===== config.mk =====
export PLATFORM = asap7
export DESIGN_NAME = coin_acceptor
export DESIGN_NICKNAME = d
export VERILOG_FILES = /design/src/rtl/vm_pkg.sv /design/src/rtl/coin_acceptor_sync2.sv /design/src/rtl/coin_acceptor.sv
export SDC_FILE = /design/constraint.sdc
export NUM_CORES = 1
export LEC_CHECK = 0
export BUFFER_PORTS_ARGS = -buffer_cell BUFx2_ASAP7_75t_R
export CAP_MARGIN = 20
export CORE_ASPECT_RATIO = 1.4
export CORE_MARGIN = 1
export CORE_UTILIZATION = 42
export CORNER = BC
export DETAILED_ROUTE_END_ITERATION = 12
export GPL_TIMING_DRIVEN = 0
export PLACE_DENSITY = 0.71
export SLEW_MARGIN = 20
export SYNTH_ARGS = -nofsm -noshare
export SYNTH_HDL_FRONTEND = slang
export SYNTH_HIERARCHICAL = 1
export SYNTH_MINIMUM_KEEP_SIZE = 0
export SYNTH_SLANG_ARGS = --single-unit

===== constraint.sdc =====
# times in ps, capacitances in fF
create_clock -name clk -period 190 [get_ports clk]
set_clock_uncertainty 20 [all_clocks]
set_input_delay 19 -clock clk [delete_from_list [all_inputs] [get_ports clk]]
set_output_delay 19 -clock clk [all_outputs]
set_load 1 [all_outputs]

===== src/rtl/vm_pkg.sv =====
// Coin codes and acceptor state encoding. Also imported by vending_machine,
// so the coin code values here are the contract between the two blocks.
package vm_pkg;

  localparam logic [1:0] COIN_NONE   = 2'b00;
  localparam logic [1:0] COIN_NICKEL = 2'b01;
  localparam logic [1:0] COIN_DIME   = 2'b10;
  localparam logic [1:0] COIN_BOTH   = 2'b11;

  typedef enum logic [1:0] {
    IDLE    = 2'd0,
    QUALIFY = 2'd1,
    EMIT    = 2'd2,
    RELEASE = 2'd3
  } state_e;

  // True for the two codes that may be forwarded to vending_machine.
  function automatic logic is_single_coin(input logic [1:0] code);
    return (code == COIN_NICKEL) || (code == COIN_DIME);
  endfunction

endpackage


===== src/rtl/coin_acceptor_sync2.sv =====
// Two-flop synchronizer for one asynchronous sensor line.
module sync2 (
  input  logic clk,
  input  logic rst_n,
  input  logic d_i,
  output logic q_o
);

  logic q1_q;
  logic q2_q;

  // Shift the raw line through two flops to settle metastability.
  // NOTE: non-blocking assignments make q2_q take the old q1_q, giving a true
  // two-stage shift; blocking here would collapse it into a single flop.
  always_ff @(posedge clk or negedge rst_n) begin
    if (!rst_n) begin
      q1_q <= 1'b0;
      q2_q <= 1'b0;
    end else begin
      q1_q <= d_i;
      q2_q <= q1_q;
    end
  end

  assign q_o = q2_q;

endmodule


===== src/rtl/coin_acceptor.sv =====
// Coin acceptor front end: synchronizes and debounces the nickel/dime sensors,
// emits one single-cycle coin code (or reject pulse) per physical coin, and
// locks out further codes until the slot has been seen empty long enough.
module coin_acceptor
  import vm_pkg::*;
#(
  parameter int DEBOUNCE_CYCLES = 4,
  parameter int CNT_W           = 8
) (
  input  logic       clk,
  input  logic       rst,
  input  logic       en,
  input  logic       nickel_sense,
  input  logic       dime_sense,
  output logic [1:0] coin,
  output logic       reject,
  output logic       busy,
  output logic [7:0] accept_cnt
);

  localparam logic [CNT_W-1:0] CNT_ZERO = '0;
  localparam logic [CNT_W-1:0] CNT_ONE  = CNT_W'(1);
  localparam logic [CNT_W-1:0] CNT_LAST = CNT_W'(DEBOUNCE_CYCLES - 1);

  logic       nickel_s;
  logic       dime_s;
  logic [1:0] s;

  state_e     state_q,  state_d;
  logic [CNT_W-1:0] cnt_q, cnt_d;
  logic [1:0] cand_q,   cand_d;
  logic [1:0] coin_q,   coin_d;
  logic       reject_q, reject_d;
  logic       busy_q,   busy_d;
  logic [7:0] acc_q,    acc_d;

  sync2 u_sync_nickel (
    .clk   (clk),
    .rst_n (rst),
    .d_i   (nickel_sense),
    .q_o   (nickel_s)
  );

  sync2 u_sync_dime (
    .clk   (clk),
    .rst_n (rst),
    .d_i   (dime_sense),
    .q_o   (dime_s)
  );

  assign s = {dime_s, nickel_s};

  // Next-state and registered-output decode for the debounce/lockout FSM.
  // NOTE: every signal gets a default before the case so no path leaves one
  // unassigned, which would otherwise infer a latch.
  always_comb begin
    state_d  = state_q;
    cnt_d    = cnt_q;
    cand_d   = cand_q;
    coin_d   = COIN_NONE;
    reject_d = 1'b0;
    acc_d    = acc_q;

    unique case (state_q)
      IDLE: begin
        if (en && (s != COIN_NONE)) begin
          cand_d  = s;
          cnt_d   = CNT_ONE;
          state_d = QUALIFY;
        end
      end

      QUALIFY: begin
        if (s == cand_q) begin
          if (cnt_q == CNT_LAST) begin
            state_d = EMIT;
            if (is_single_coin(cand_q)) begin
              coin_d = cand_q;
              acc_d  = acc_q + 8'd1;
            end else begin
              reject_d = 1'b1;
            end
          end else begin
            cnt_d = cnt_q + CNT_ONE;
          end
        end else if (s == COIN_NONE) begin
          // Sensor dropped before qualifying: treat as a glitch.
          state_d = IDLE;
          cnt_d   = CNT_ZERO;
        end else begin
          // Sensor pattern changed to another nonzero value: restart on it.
          cand_d = s;
          cnt_d  = CNT_ONE;
        end
      end

      EMIT: begin
        cnt_d   = CNT_ZERO;
        state_d = RELEASE;
      end

      RELEASE: begin
        if (s == COIN_NONE) begin
          if (cnt_q == CNT_LAST) begin
            state_d = IDLE;
            cnt_d   = CNT_ZERO;
          end else begin
            cnt_d = cnt_q + CNT_ONE;
          end
        end else begin
          // Coin still (or again) in the slot: release must start over.
          cnt_d = CNT_ZERO;
        end
      end

      default: begin
        state_d = IDLE;
        cnt_d   = CNT_ZERO;
      end
    endcase
  end

  // busy is registered from the next state so it lines up with state_q.
  always_comb begin
    busy_d = (state_d != IDLE);
  end

  // FSM state, debounce counter, candidate and registered outputs.
  always_ff @(posedge clk or negedge rst) begin
    if (!rst) begin
      state_q  <= IDLE;
      cnt_q    <= CNT_ZERO;
      cand_q   <= COIN_NONE;
      coin_q   <= COIN_NONE;
      reject_q <= 1'b0;
      busy_q   <= 1'b0;
      acc_q    <= 8'd0;
    end else begin
      state_q  <= state_d;
      cnt_q    <= cnt_d;
      cand_q   <= cand_d;
      coin_q   <= coin_d;
      reject_q <= reject_d;
      busy_q   <= busy_d;
      acc_q    <= acc_d;
    end
  end

  assign coin       = coin_q;
  assign reject     = reject_q;
  assign busy       = busy_q;
  assign accept_cnt = acc_q;

endmodule


# Word level (Yosys, flattened, before mapping)
# Index checks and enable logic that the tools add are counted.
[op_classes]
add_sub_neg = 2
reduce_logical = 10
muxes = 26
eq_ne = 11
[ops]
columns = ["cell", "n"]
rows = [
  ["$mux W8", 5],
  ["$pmux W8 S4", 1],
  ["$mux W2", 13],
  ["$add A8 B1 Y8 const B", 2],
  ["$eq A8 B2 Y1 const B", 1],
  ["$pmux W2 S4", 1],
  ["$reduce_and A4 Y1", 2],
  ["$eq A2 B2 Y1 const B", 3],
  ["$ne A2 B2 Y1 const B", 3],
  ["$reduce_bool A2 Y1", 3],
  ["$mux W1", 5],
  ["$eq A2 B1 Y1 const B", 2],
  ["$logic_not A2 Y1", 2],
  ["$pmux W2 S2", 1],
  ["$ne A3 B3 Y1 const B", 1],
  ["$eq A2 B2 Y1", 1],
  ["$reduce_and A2 Y1", 1],
  ["$logic_and A1 B1 Y1", 1],
  ["$logic_or A1 B1 Y1", 1],
]
[totals]
output_inout_bits = 12
in_bits = 5
ff_bits = 28

# Longest topological paths before layout
# Gate-level depths: netlist of run 1.
[logic_depth]
ltp_word = 6
depth_mapped = 7
ltp_nobuf = 6

# Cells and area by module
# The synthesis of run 1 kept the hierarchy.
[modules_own_cells]
columns = ["module", "cells_per_inst", "n_inst", "area_per_inst_um2", "seq_area_each_um2"]
rows = [
  ["coin_acceptor", 134, 1, 19.318, 9.098],
  ["sync2", 5, 2, 0.948, 0.758],
]

# Worst setup path before layout of run 1
# OpenSTA, ideal clock, no wires.
[synth_path]
kind = "reg2reg"
from = "register cand_q[1]"
to = "register acc_q[7] (netlist: accept_cnt[7])"
setup_ps = 15.3
period_less_slack_ps = 210.6
t_arrival_ps = 175.3
stages_incl_launch_ff = 6
slack_ps = -20.6
cell_sequence = "DFFASRHQNx1 XNOR2x2 OR4x1 INVx1 AND5x1 XNOR2x1"
[synth_between]
elab_chain_len = 3
elab_cells_between_ends = 5
classes_between = "eq/ne (3); reduce/logical (2)"
[synth_lines]
columns = ["element", "line", "text"]
rows = [
  ["from (decl)", "coin_acceptor.sv:31", "logic [1:0] cand_q, cand_d;"],
  ["from (signal assigned)", "coin_acceptor.sv:141", "cand_q <= cand_d;"],
  ["$eq A2 B1 Y1 / $eq A2 B2 Y1 (equally long branches)", "vm_pkg.sv:19", "return (code == COIN_NICKEL) || (code == COIN_DIME);"],
  ["$logic_or A1 B1 Y1", "vm_pkg.sv:19", ""],
  ["$reduce_and A4 Y1 (no line) (*)", "n/a", ""],
  ["to (signal assigned)", "coin_acceptor.sv:137", "acc_q <= 8'd0;"],
  ["to (signal assigned)", "coin_acceptor.sv:145", "acc_q <= acc_d;"],
  ["to (decl)", "coin_acceptor.sv:35", "logic [7:0] acc_q, acc_d;"],
]
# Mark *: on every way between the ends. The rest lies on a longest branch, timed or not.
# A chain may end at the register's enable or synchronous reset.

# Final worst setup path of run 1
[layout_path]
from = "register cand_q[0]"
to = "register acc_q[6] (netlist: accept_cnt[6])"
# Same word-level chain as after synthesis.

==> flow_metrics.env, run 1 <==
export IMPL_grt_pass1_wl_um=625
export IMPL_fillers=271
export IMPL_area_growth_pct=34.6
export IMPL_period_share=1.12
export IMPL_overflow=0
export IMPL_sw_frac_of_total=0.394
export IMPL_drt_initial_drc_count=36
export IMPL_synth_seq_cells=28
export IMPL_p_total_mw=0.784
export IMPL_tightestPinTransition_ps=88.4
export IMPL_clock_latency_ps=38
export IMPL_htree_levels=1
export IMPL_hold_path_class="input pin to async pin"
export IMPL_grt_usage=0.0564
export IMPL_switchingPower_mw=0.309
export IMPL_core_area_um2=48.1
export IMPL_cp_top_family="simple AND/OR/NAND/NOR gates"
export IMPL_yosys_warnings=34
export IMPL_leakagePower_nw=14.6
export IMPL_vdd_ir_drop_max_mv=5.69
export IMPL_power_density_nw_per_um2=27400
export IMPL_crit_path_top_delay_cell="DFFASRHQNx1"
export IMPL_hold_viol=0
export IMPL_rsz0062_at_grt="true"
export IMPL_synth_area_um2=21.2
export IMPL_diodes=0
export IMPL_ant_nets=0
export IMPL_grt_max_degree=29
export IMPL_whs_ps=3.19
export IMPL_p_comb_frac=0.525
export IMPL_gp_congestion=0.502
export IMPL_drt_first_pass_iters=3
export IMPL_netlist_instances=144
export IMPL_synth_top_cell_area_share=0.500
export IMPL_ios=17
export IMPL_cp_start_kind="flip-flop"
export IMPL_ys_flop_type="DFFASRHQNx1"
export IMPL_path_cells="XNOR2x2, OR4x1, INVx1, AND4x2, XNOR2x1"
export IMPL_cts_buffer_depth=2
export IMPL_synth_distinct_cells=29
export IMPL_path_class="flip-flop to flip-flop"
export IMPL_syn_avg_cell_area_um2=0.147
export IMPL_routed_wl_um=363
export IMPL_path_max_fanout=4
export IMPL_die_h_um=10.4
export IMPL_violations="setup timing"
export IMPL_root_buffer="BUFx2"
export IMPL_dp_final_hpwl_um=259
export IMPL_cts_tree="done"
export IMPL_grt_pass1_vias=1495
export IMPL_yosysTopAreaCell="DFFASRHQNx1"
export IMPL_clock_sinks=28
export IMPL_max_slew_margin=0.724
export IMPL_clkPwrFrac=0.141
export IMPL_synth_area_top_cells="DFFASRHQNx1, INVx1, AO21x1"
export IMPL_status="complete, but fails checks"
export IMPL_clkTransAtPathRegs_ps=33
export IMPL_die_x_um=8.01
export IMPL_ys_seq_area_frac=0.500
export IMPL_dr_total_vias=1459
export IMPL_wire_per_inst_um=1.29
export IMPL_fp_row_count=30
export IMPL_max_stage_delay_ps=59
export IMPL_initial_core_util=0.441
export IMPL_drc=0
export IMPL_pwr_share_seq=0.334
export IMPL_setup_viol=20
export IMPL_cts_buffers=3
export IMPL_cp_required_ps=195
export IMPL_cp_arrival_ps=217
export IMPL_fmax_mhz=4700
export IMPL_intPower_mw=0.475
export IMPL_place_ws_ps=-25.9
export IMPL_layout_drive_gt1_share=0.387
export IMPL_die_area_um2=83.3
export IMPL_viasPerCell=5.17
export IMPL_finalMaxSlewViolations=0
export IMPL_numPortBuffers=16
export IMPL_cp_end_kind="flip-flop"
export IMPL_cp_num_buf_inv=1
export IMPL_async_reset_ff_frac=1.00
export IMPL_nNetsFinal=228
export IMPL_cap_violations=0
export IMPL_final_setup_tns_ps=-289
export IMPL_period_minus_slack_ps=213
export IMPL_fin_ws_ps=-22.6
==> final timing paths <==
check | from | endpoint | slack, ps | cells after the start
hold reg to reg | u_sync_dime/q1_q$_DFF_PN0_ | u_sync_dime/q_o$_DFF_PN0_ | 16 | 1
setup reg to reg | cand_q[0]$_DFFE_PN0P_ | accept_cnt[6]$_DFFE_PN0P_ | -23 | 5
setup / recovery | cand_q[0]$_DFFE_PN0P_ | accept_cnt[6]$_DFFE_PN0P_ | -23 | 5
max in group asynchronous | rst | u_sync_nickel/q1_q$_DFF_PN0_ | 125 | 4
hold / removal | rst | cnt_q[1]$_DFFE_PN0P_ | 3 | 4
min in group clk | nickel_sense | u_sync_nickel/q1_q$_DFF_PN0_ | 4 | 5
==> cells in the mapped netlist, types with 4 or more instances <==
cell type / number
DFFASRHQNx1: 28
XNOR2x1: 5
AND3x1: 8
INVx1: 25
AND2x2: 8
NAND2x1: 4
INVx3: 4
NOR2x1: 5
OAI21x1: 5
AND4x1: 4
OR3x1: 9
AO21x1: 10
==> state kept, by name (all words and copies together) (netlist names), 2 cells and up <==
name	flops
cand_q	2
state_q	2
coin	2
cnt_q	8
accept_cnt	8
==> cell type report <==
type	instances	area, µm²	area share
inverter	29	1.39	0.0485
timing repair buffer	51	4.10	0.143
tap	60	1.75	0.0613
multi-input combinational	81	8.95	0.313
sequential	28	10.6	0.372
buffer	1	0.146	0.00510
clock buffer	4	0.394	0.0138
tie	28	1.22	0.0429
==> routing by layer <==
metal | wire length (µm) | GRT usage | vias to the layer above
M7 | 0 | 0 | -
M6 | 0 | 0 | 0
M5 | 8 | 0.0172 | 0
M4 | 17 | 0.0121 | 16
M3 | 225 | 0.141 | 52
M2 | 111 | 0.0995 | 810
M1 | - | - | 581
==> through the flow <==
stage | utilization | instance area, µm² | instances
after floorplan | - | 22.3 | 169
after global placement | 0.525 | 25.2 | 245
after detailed placement | 0.525 | 25.2 | 245
after CTS | 0.568 | 27.4 | 272
after global routing | 0.594 | 28.6 | 282
final | 0.594 | 28.6 | 282
==> power by group through the flow <==
stage	registers [mW]	clock network (mW)	logic (mW)
2_1_floorplan	0.270	0	0.269
3_3_place_gp	0.275	0	0.306
3_5_place_dp	0.276	0	0.310
4_1_cts	0.266	0.112	0.365
5_1_grt	0.265	0.117	0.428
6_report	0.262	0.110	0.412
==> kinds of logic (layout without fill, tap and decap cells) <==
logic type	after synthesis	after routing	synth area share
compound gates	24	24	0.120
xor+xnor	10	10	0.0804
buf+inv	32	85	0.0859
flops	28	28	0.500
other cells	3	28	0.00619
simple gates	47	47	0.208
==> what timing repair did <==
item | in CTS | in global routing
setup endpoints to repair | 21 | 21
endpoints found under the hold margin | 33 | 0
resized for setup | 1 | 7
setup buffers | 12 | 12
pin swaps | 11 | 13
hold buffers | 13 | 0
==> layout by cell type (no fill, tap or decap), types with 5 or more instances in the layout <==
cell         count
BUFx2           32
DFFASRHQNx1     28
TIEHIx1         28
INVx1           25
BUFx3           21
OR3x1            8
AND2x2           8
AND3x1           8
AO21x1           7
OAI21x1          5
XNOR2x1          5
==> tightest hold or removal path: stages <==
cell and delay (ps):
BUFx2 10, BUFx2 11, BUFx2 11, BUFx2 40
Note: power is estimated with default switching activity, not from simulation.
==> inputs of run 2 (changes only) <==
--- a/config.mk
+++ b/config.mk
@@ -17,6 +17,4 @@
 export SLEW_MARGIN = 20
 export SYNTH_ARGS = -nofsm -noshare
 export SYNTH_HDL_FRONTEND = slang
-export SYNTH_HIERARCHICAL = 1
-export SYNTH_MINIMUM_KEEP_SIZE = 0
 export SYNTH_SLANG_ARGS = --single-unit
==> flow_metrics.env, run 2 <==
export IMPL_async_reset_ff_frac=1.00
export IMPL_ant_nets=0
export IMPL_drt_initial_drc_count=31
export IMPL_root_buffer="BUFx2"
export IMPL_status="complete, but fails checks"
export IMPL_viasPerCell=5.13
export IMPL_synth_xor_area_frac=0.0904
export IMPL_path_max_fanout=7
export IMPL_cp_start_kind="flip-flop"
export IMPL_synth_compound_area_frac=0.114
export IMPL_dr_total_vias=1457
export IMPL_htree_levels=1
export IMPL_synth_simple_area_share=0.226
export IMPL_fmax_mhz=4720
export IMPL_whs_ps=3.36
export IMPL_max_stage_delay_ps=49
export IMPL_max_slew_margin=0.717
export IMPL_crit_reg2reg_capture="accept_cnt[3]$_DFFE_PN0P_"
export IMPL_cp_required_ps=196
export IMPL_ys_seq_area_frac=0.510
export IMPL_grt_usage=0.0597
export IMPL_numPortBuffers=16
export IMPL_initial_core_util=0.436
export IMPL_nNetsFinal=230
export IMPL_final_common_cell="BUFx2"
export IMPL_grt_pass1_wl_um=633
export IMPL_ys_flop_type="DFFASRHQNx1"
export IMPL_die_x_um=7.95
export IMPL_ios=17
export IMPL_r2r_cells=6
export IMPL_gp_congestion=0.516
export IMPL_crit_path_top_delay_cell="DFFASRHQNx1"
export IMPL_period_minus_slack_ps=212
export IMPL_placedCellCount=240
export IMPL_core_area_um2=47.7
export IMPL_drc=0
export IMPL_syn_avg_cell_area_um2=0.152
export IMPL_cts_buffer_depth=2
export IMPL_cap_violations=0
export IMPL_endpoint="accept_cnt[3]$_DFFE_PN0P_"
export IMPL_cts_tree="done"
export IMPL_grt_pass1_vias=1468
export IMPL_path_cells="BUFx3, XNOR2x1, AND4x2, NAND2x2, OR3x1, XNOR2x2"
export IMPL_tightestPinTransition_ps=90.4
export IMPL_clkTransAtPathRegs_ps=33
export IMPL_synth_comb_area_leader="simple AND/OR/NAND/NOR gates"
export IMPL_cp_end_kind="flip-flop"
export IMPL_p_total_mw=0.824
export IMPL_period_share=1.11
export IMPL_drt_first_pass_iters=2
export IMPL_fin_ws_ps=-21.7
export IMPL_wire_per_inst_um=1.33
export IMPL_netlist_instances=137
export IMPL_yosysTopAreaCell="DFFASRHQNx1"
export IMPL_area_growth_pct=38.8
export IMPL_final_setup_tns_ps=-297
export IMPL_ys_top_cells_by_count="DFFASRHQNx1, INVx1, OR3x1"
export IMPL_vdd_ir_drop_max_mv=15.7
export IMPL_synth_top_cell_area_share=0.510
export IMPL_violations="setup timing"
export IMPL_die_area_um2=82.1
export IMPL_hold_viol=0
export IMPL_hold_path_class="input pin to async pin"
export IMPL_clock_latency_ps=38
export IMPL_synth_seq_cells=28
export IMPL_layout_common_cells="BUFx2, DFFASRHQNx1, TIEHIx1"
export IMPL_routed_wl_um=378
export IMPL_fin_cells=284
export IMPL_synthAdderAreaFrac=0
export IMPL_yosys_warnings=1
export IMPL_die_h_um=10.3
export IMPL_fillers=258
export IMPL_startpoint="cand_q[1]$_DFFE_PN0P_"
export IMPL_clock_sinks=28
export IMPL_synth_area_top_cells="DFFASRHQNx1, XNOR2x1, INVx1"
export IMPL_setup_viol=20
export IMPL_finalMaxSlewViolations=0
export IMPL_reg2reg_from="cand_q[1]$_DFFE_PN0P_"
export IMPL_cts_buffers=3
export IMPL_fp_row_count=30
export IMPL_synth_distinct_cells=29
export IMPL_overflow=0
export IMPL_dp_final_hpwl_um=265
export IMPL_r2r_slack_ps=-22
export IMPL_yosysMostFrequentCell="DFFASRHQNx1"
export IMPL_path_class="flip-flop to flip-flop"
export IMPL_grt_max_degree=29
export IMPL_leakagePower_nw=15.0
export IMPL_cp_arrival_ps=218
export IMPL_diodes=0
export IMPL_layout_drive_gt1_share=0.415
export IMPL_synth_area_um2=20.8
export IMPL_power_density_nw_per_um2=28600
export IMPL_rsz0062_at_grt="true"
-- run 2: cell count changes after synthesis, sizes merged, moves of 2 or more --
cell / delta
XOR2: -2
BUF: -2
XNOR2: +3
OA211: +2
OR4: +3
AO21: -2
TIEHI: -2
AND4: -2
AO32: -2
OAI22: +2
INV: -3
-- run 2: repair_timing --
action,in CTS,in global routing
setup buffers,18,10
pin swaps,13,14
hold buffers,12,0
hold endpoints to repair,34,0
endpoints found under the setup margin,22,22
gates resized for setup,5,2
-- run 2: power by group --
part           total, mW  switching (mW)  internal (mW)
Clock              0.110          0.0648         0.0455
Combinational      0.482           0.232          0.250
Sequential         0.232          0.0243          0.208
Total              0.824           0.321          0.503
-- run 2: cell type report --
type                            count  area, µm²  share of cell area
Sequential cell                    28       10.6               0.368
Multi-Input combinational cell     81       9.13               0.316
Clock buffer                        4      0.394              0.0136
Tie cell                           28       1.22              0.0424
Buffer                              1     0.0729             0.00253
Inverter                           26       1.14              0.0394
Timing Repair Buffer               56       4.55               0.158
Tap cell                           60       1.75              0.0606
-- run 2: metrics by stage --
step | util | cell area [µm²] | setup WS, ps
after floorplan | - | 22.0 | -28.7
after global placement | 0.522 | 24.9 | -37.5
after detailed placement | 0.522 | 24.9 | -41.2
after CTS | 0.586 | 27.9 | -21.1
after global routing | 0.606 | 28.9 | -26.4
final | 0.606 | 28.9 | -21.7
-- run 2: worst min path at each step --
stage / endpoint / startpoint / depth (start not counted)
4_1_cts: cand_q[1]$_DFFE_PN0P_ / en / 5
3_5_place_dp: u_sync_nickel.q1_q$_DFF_PN0_ / nickel_sense / 1
2_1_floorplan: accept_cnt[0]$_DFFE_PN0P_ / rst / 0
5_1_grt: cnt_q[2]$_DFFE_PN0P_ / en / 4
6_report: coin[0]$_DFF_PN0_ / rst / 4
3_3_place_gp: u_sync_nickel.q1_q$_DFF_PN0_ / nickel_sense / 1
-- run 2: layer usage --
metal	vias up	share of wire	wire, µm	global-route usage
M1	579	-	-	-
M3	61	0.57	216	0.135
M4	14	0.066	25	0.0154
M7	-	0	0	0
M6	0	0	0	0
M5	0	0.034	13	0.0230
M2	803	0.32	122	0.114
-- run 2: kinds of logic (layout without fill, tap and decap cells) --
logic type / after synthesis / after routing
flops: 28 / 28
compound gates: 22 / 22
xor+xnor: 11 / 11
buf+inv: 27 / 87
simple gates: 48 / 48
other cells: 1 / 28
-- run 2: critical path, delay by kind of cell (launching register included) --
| kind | cells | cell delay, ps |
|---|---|---|
| simple gates | 3 | 73 |
| xor+xnor | 2 | 38 |
| buf+inv | 1 | 18 |
| flops | 1 | 49 |
==> inputs of run 3 (changes only) <==
--- a/config.mk
+++ b/config.mk
@@ -14,6 +14,7 @@
 export DETAILED_ROUTE_END_ITERATION = 12
 export GPL_TIMING_DRIVEN = 0
 export PLACE_DENSITY = 0.71
+export SETUP_SLACK_MARGIN = 50.0
 export SLEW_MARGIN = 20
 export SYNTH_ARGS = -nofsm -noshare
 export SYNTH_HDL_FRONTEND = slang
==> flow_metrics.env, run 3 (synthesized netlist as in run 2, its figures left out) <==
export IMPL_status="complete, but fails checks"
export IMPL_area_growth_pct=43.0
export IMPL_cts_tree="done"
export IMPL_tightestPinTransition_ps=92.7
export IMPL_clock_sinks=28
export IMPL_grt_usage=0.0581
export IMPL_root_buffer="BUFx2"
export IMPL_numPortBuffers=16
export IMPL_cp_required_ps=195
export IMPL_regArea_um2=10.6
export IMPL_max_stage_delay_ps=47
export IMPL_fmax_mhz=4820
export IMPL_fin_ws_ps=-17.3
export IMPL_dp_final_hpwl_um=256
export IMPL_cp_start_kind="flip-flop"
export IMPL_nNetsFinal=238
export IMPL_wire_per_inst_um=1.25
export IMPL_diodes=0
export IMPL_dr_total_vias=1467
export IMPL_path_class="flip-flop to flip-flop"
export IMPL_grt_pass1_vias=1482
export IMPL_die_area_um2=82.1
export IMPL_cts_buffer_depth=2
export IMPL_multi_input_area_um2=9.19
export IMPL_cts_buffers=3
export IMPL_whs_ps=0.586
export IMPL_layout_drive_gt1_share=0.455
export IMPL_viasPerCell=5.04
export IMPL_grt_max_degree=29
export IMPL_final_core_util=0.624
export IMPL_r2r_slack_ps=-17
export IMPL_crit_reg2reg_capture="cnt_q[1]$_DFFE_PN0P_"
export IMPL_ios=17
export IMPL_setup_viol=20
export IMPL_layout_common_cells="BUFx3, DFFASRHQNx1, TIEHIx1"
export IMPL_cp_arrival_ps=212
export IMPL_ant_nets=0
export IMPL_grt_pass1_wl_um=631
export IMPL_drt_first_pass_iters=3
export IMPL_r2r_cells=7
export IMPL_max_slew_margin=0.710
export IMPL_htree_levels=1
export IMPL_finalMaxSlewViolations=0
export IMPL_die_h_um=10.3
export IMPL_drt_initial_drc_count=39
export IMPL_vdd_ir_drop_max_mv=11.2
export IMPL_gp_congestion=0.535
export IMPL_period_share=1.09
export IMPL_reg2reg_from="cand_q[0]$_DFFE_PN0P_"
export IMPL_core_area_um2=47.7
export IMPL_final_common_cell="BUFx3"
export IMPL_overflow=0
export IMPL_period_minus_slack_ps=207
export IMPL_cap_violations=0
export IMPL_cp_end_kind="flip-flop"
export IMPL_routed_wl_um=363
export IMPL_fp_row_count=30
export IMPL_clkTransAtPathRegs_ps=32
export IMPL_clock_latency_ps=37
export IMPL_initial_core_util=0.436
export IMPL_die_x_um=7.95
export IMPL_crit_path_top_delay_cell="DFFASRHQNx1"
export IMPL_path_cells="BUFx6f, XNOR2x1, AND4x2, BUFx6f, AO21x2, AO21x1, AO21x1"
export IMPL_hold_viol=0
export IMPL_power_density_nw_per_um2=26800
export IMPL_rsz0062_at_grt="true"
export IMPL_violations="setup timing"
export IMPL_path_max_fanout=6
export IMPL_fillers=231
export IMPL_hold_path_class="input pin to async pin"
export IMPL_drc=0
export IMPL_leakagePower_nw=16.4
-- run 3: how the worst max path moves through the flow --
stage                               start                         to  slack, ps  depth (start not counted)
floorplan           cand_q[1]$_DFFE_PN0P_  accept_cnt[7]$_DFFE_PN0P_        -29                          5
global placement    cand_q[1]$_DFFE_PN0P_  accept_cnt[7]$_DFFE_PN0P_        -37                          5
detailed placement  cand_q[1]$_DFFE_PN0P_  accept_cnt[7]$_DFFE_PN0P_        -39                          5
CTS                 cand_q[0]$_DFFE_PN0P_       cnt_q[1]$_DFFE_PN0P_        -17                          7
global route        cand_q[0]$_DFFE_PN0P_       cnt_q[1]$_DFFE_PN0P_        -22                          7
finish              cand_q[0]$_DFFE_PN0P_       cnt_q[1]$_DFFE_PN0P_        -17                          7
-- run 3: power by group --
part / total, mW / switching, mW / internal (mW)
sequential: 0.236 / 0.0276 / 0.208
clock: 0.0840 / 0.0622 / 0.0218
combinational: 0.478 / 0.224 / 0.254
total: 0.797 / 0.313 / 0.484
-- run 3: metal layers --
| layer | global-route usage | vias up | share of wire | routed length (µm) |
|---|---|---|---|---|
| M7 | 0 | - | 0 | 0 |
| M6 | 0 | 0 | 0 | 0 |
| M5 | 0.0150 | 0 | 0.017 | 6 |
| M4 | 0.0159 | 7 | 0.077 | 28 |
| M3 | 0.129 | 65 | 0.57 | 207 |
| M2 | 0.120 | 803 | 0.33 | 121 |
| M1 | - | 592 | - | - |
-- run 3: area by class of cell --
| cell class | count | area share |
|---|---|---|
| Sequential cell | 28 | 0.357 |
| Buffer | 1 | 0.00294 |
| Multi-Input combinational cell | 81 | 0.309 |
| Tap cell | 60 | 0.0588 |
| Tie cell | 28 | 0.0412 |
| Clock buffer | 3 | 0.00735 |
| Timing Repair Buffer | 64 | 0.183 |
| Inverter | 26 | 0.0407 |
-- run 3: per-stage QoR --
stage	instances	setup slack [ps]	setup TNS (ps)	area, µm²	power (mW)
after CTS	286	-17.4	-207	29.2	0.786
after floorplan	164	-28.7	-199	22.1	0.531
after global routing	291	-22.5	-299	29.7	0.825
after detailed placement	240	-38.8	-340	25.0	0.576
after global placement	240	-37.1	-310	25.0	0.570
final	291	-17.3	-215	29.7	0.797
-- run 3: what timing repair did --
action,4_1_cts,5_1_grt
gates cloned,0,0
pin swaps,23,7
endpoints found under the setup margin,35,36
hold endpoints to repair,34,0
gates resized for setup,14,7
setup buffers,31,5
hold buffers,12,0
-- run 3: worst max-delay path, delay by kind of cell, from the launching register on --
family	cells	cell delay, ps
and+or+nand+nor	1	36
xor gates and xnor gates	1	17
DFF	1	47
buffers and inverters	2	32
AOI/OAI and AO/OA	3	42
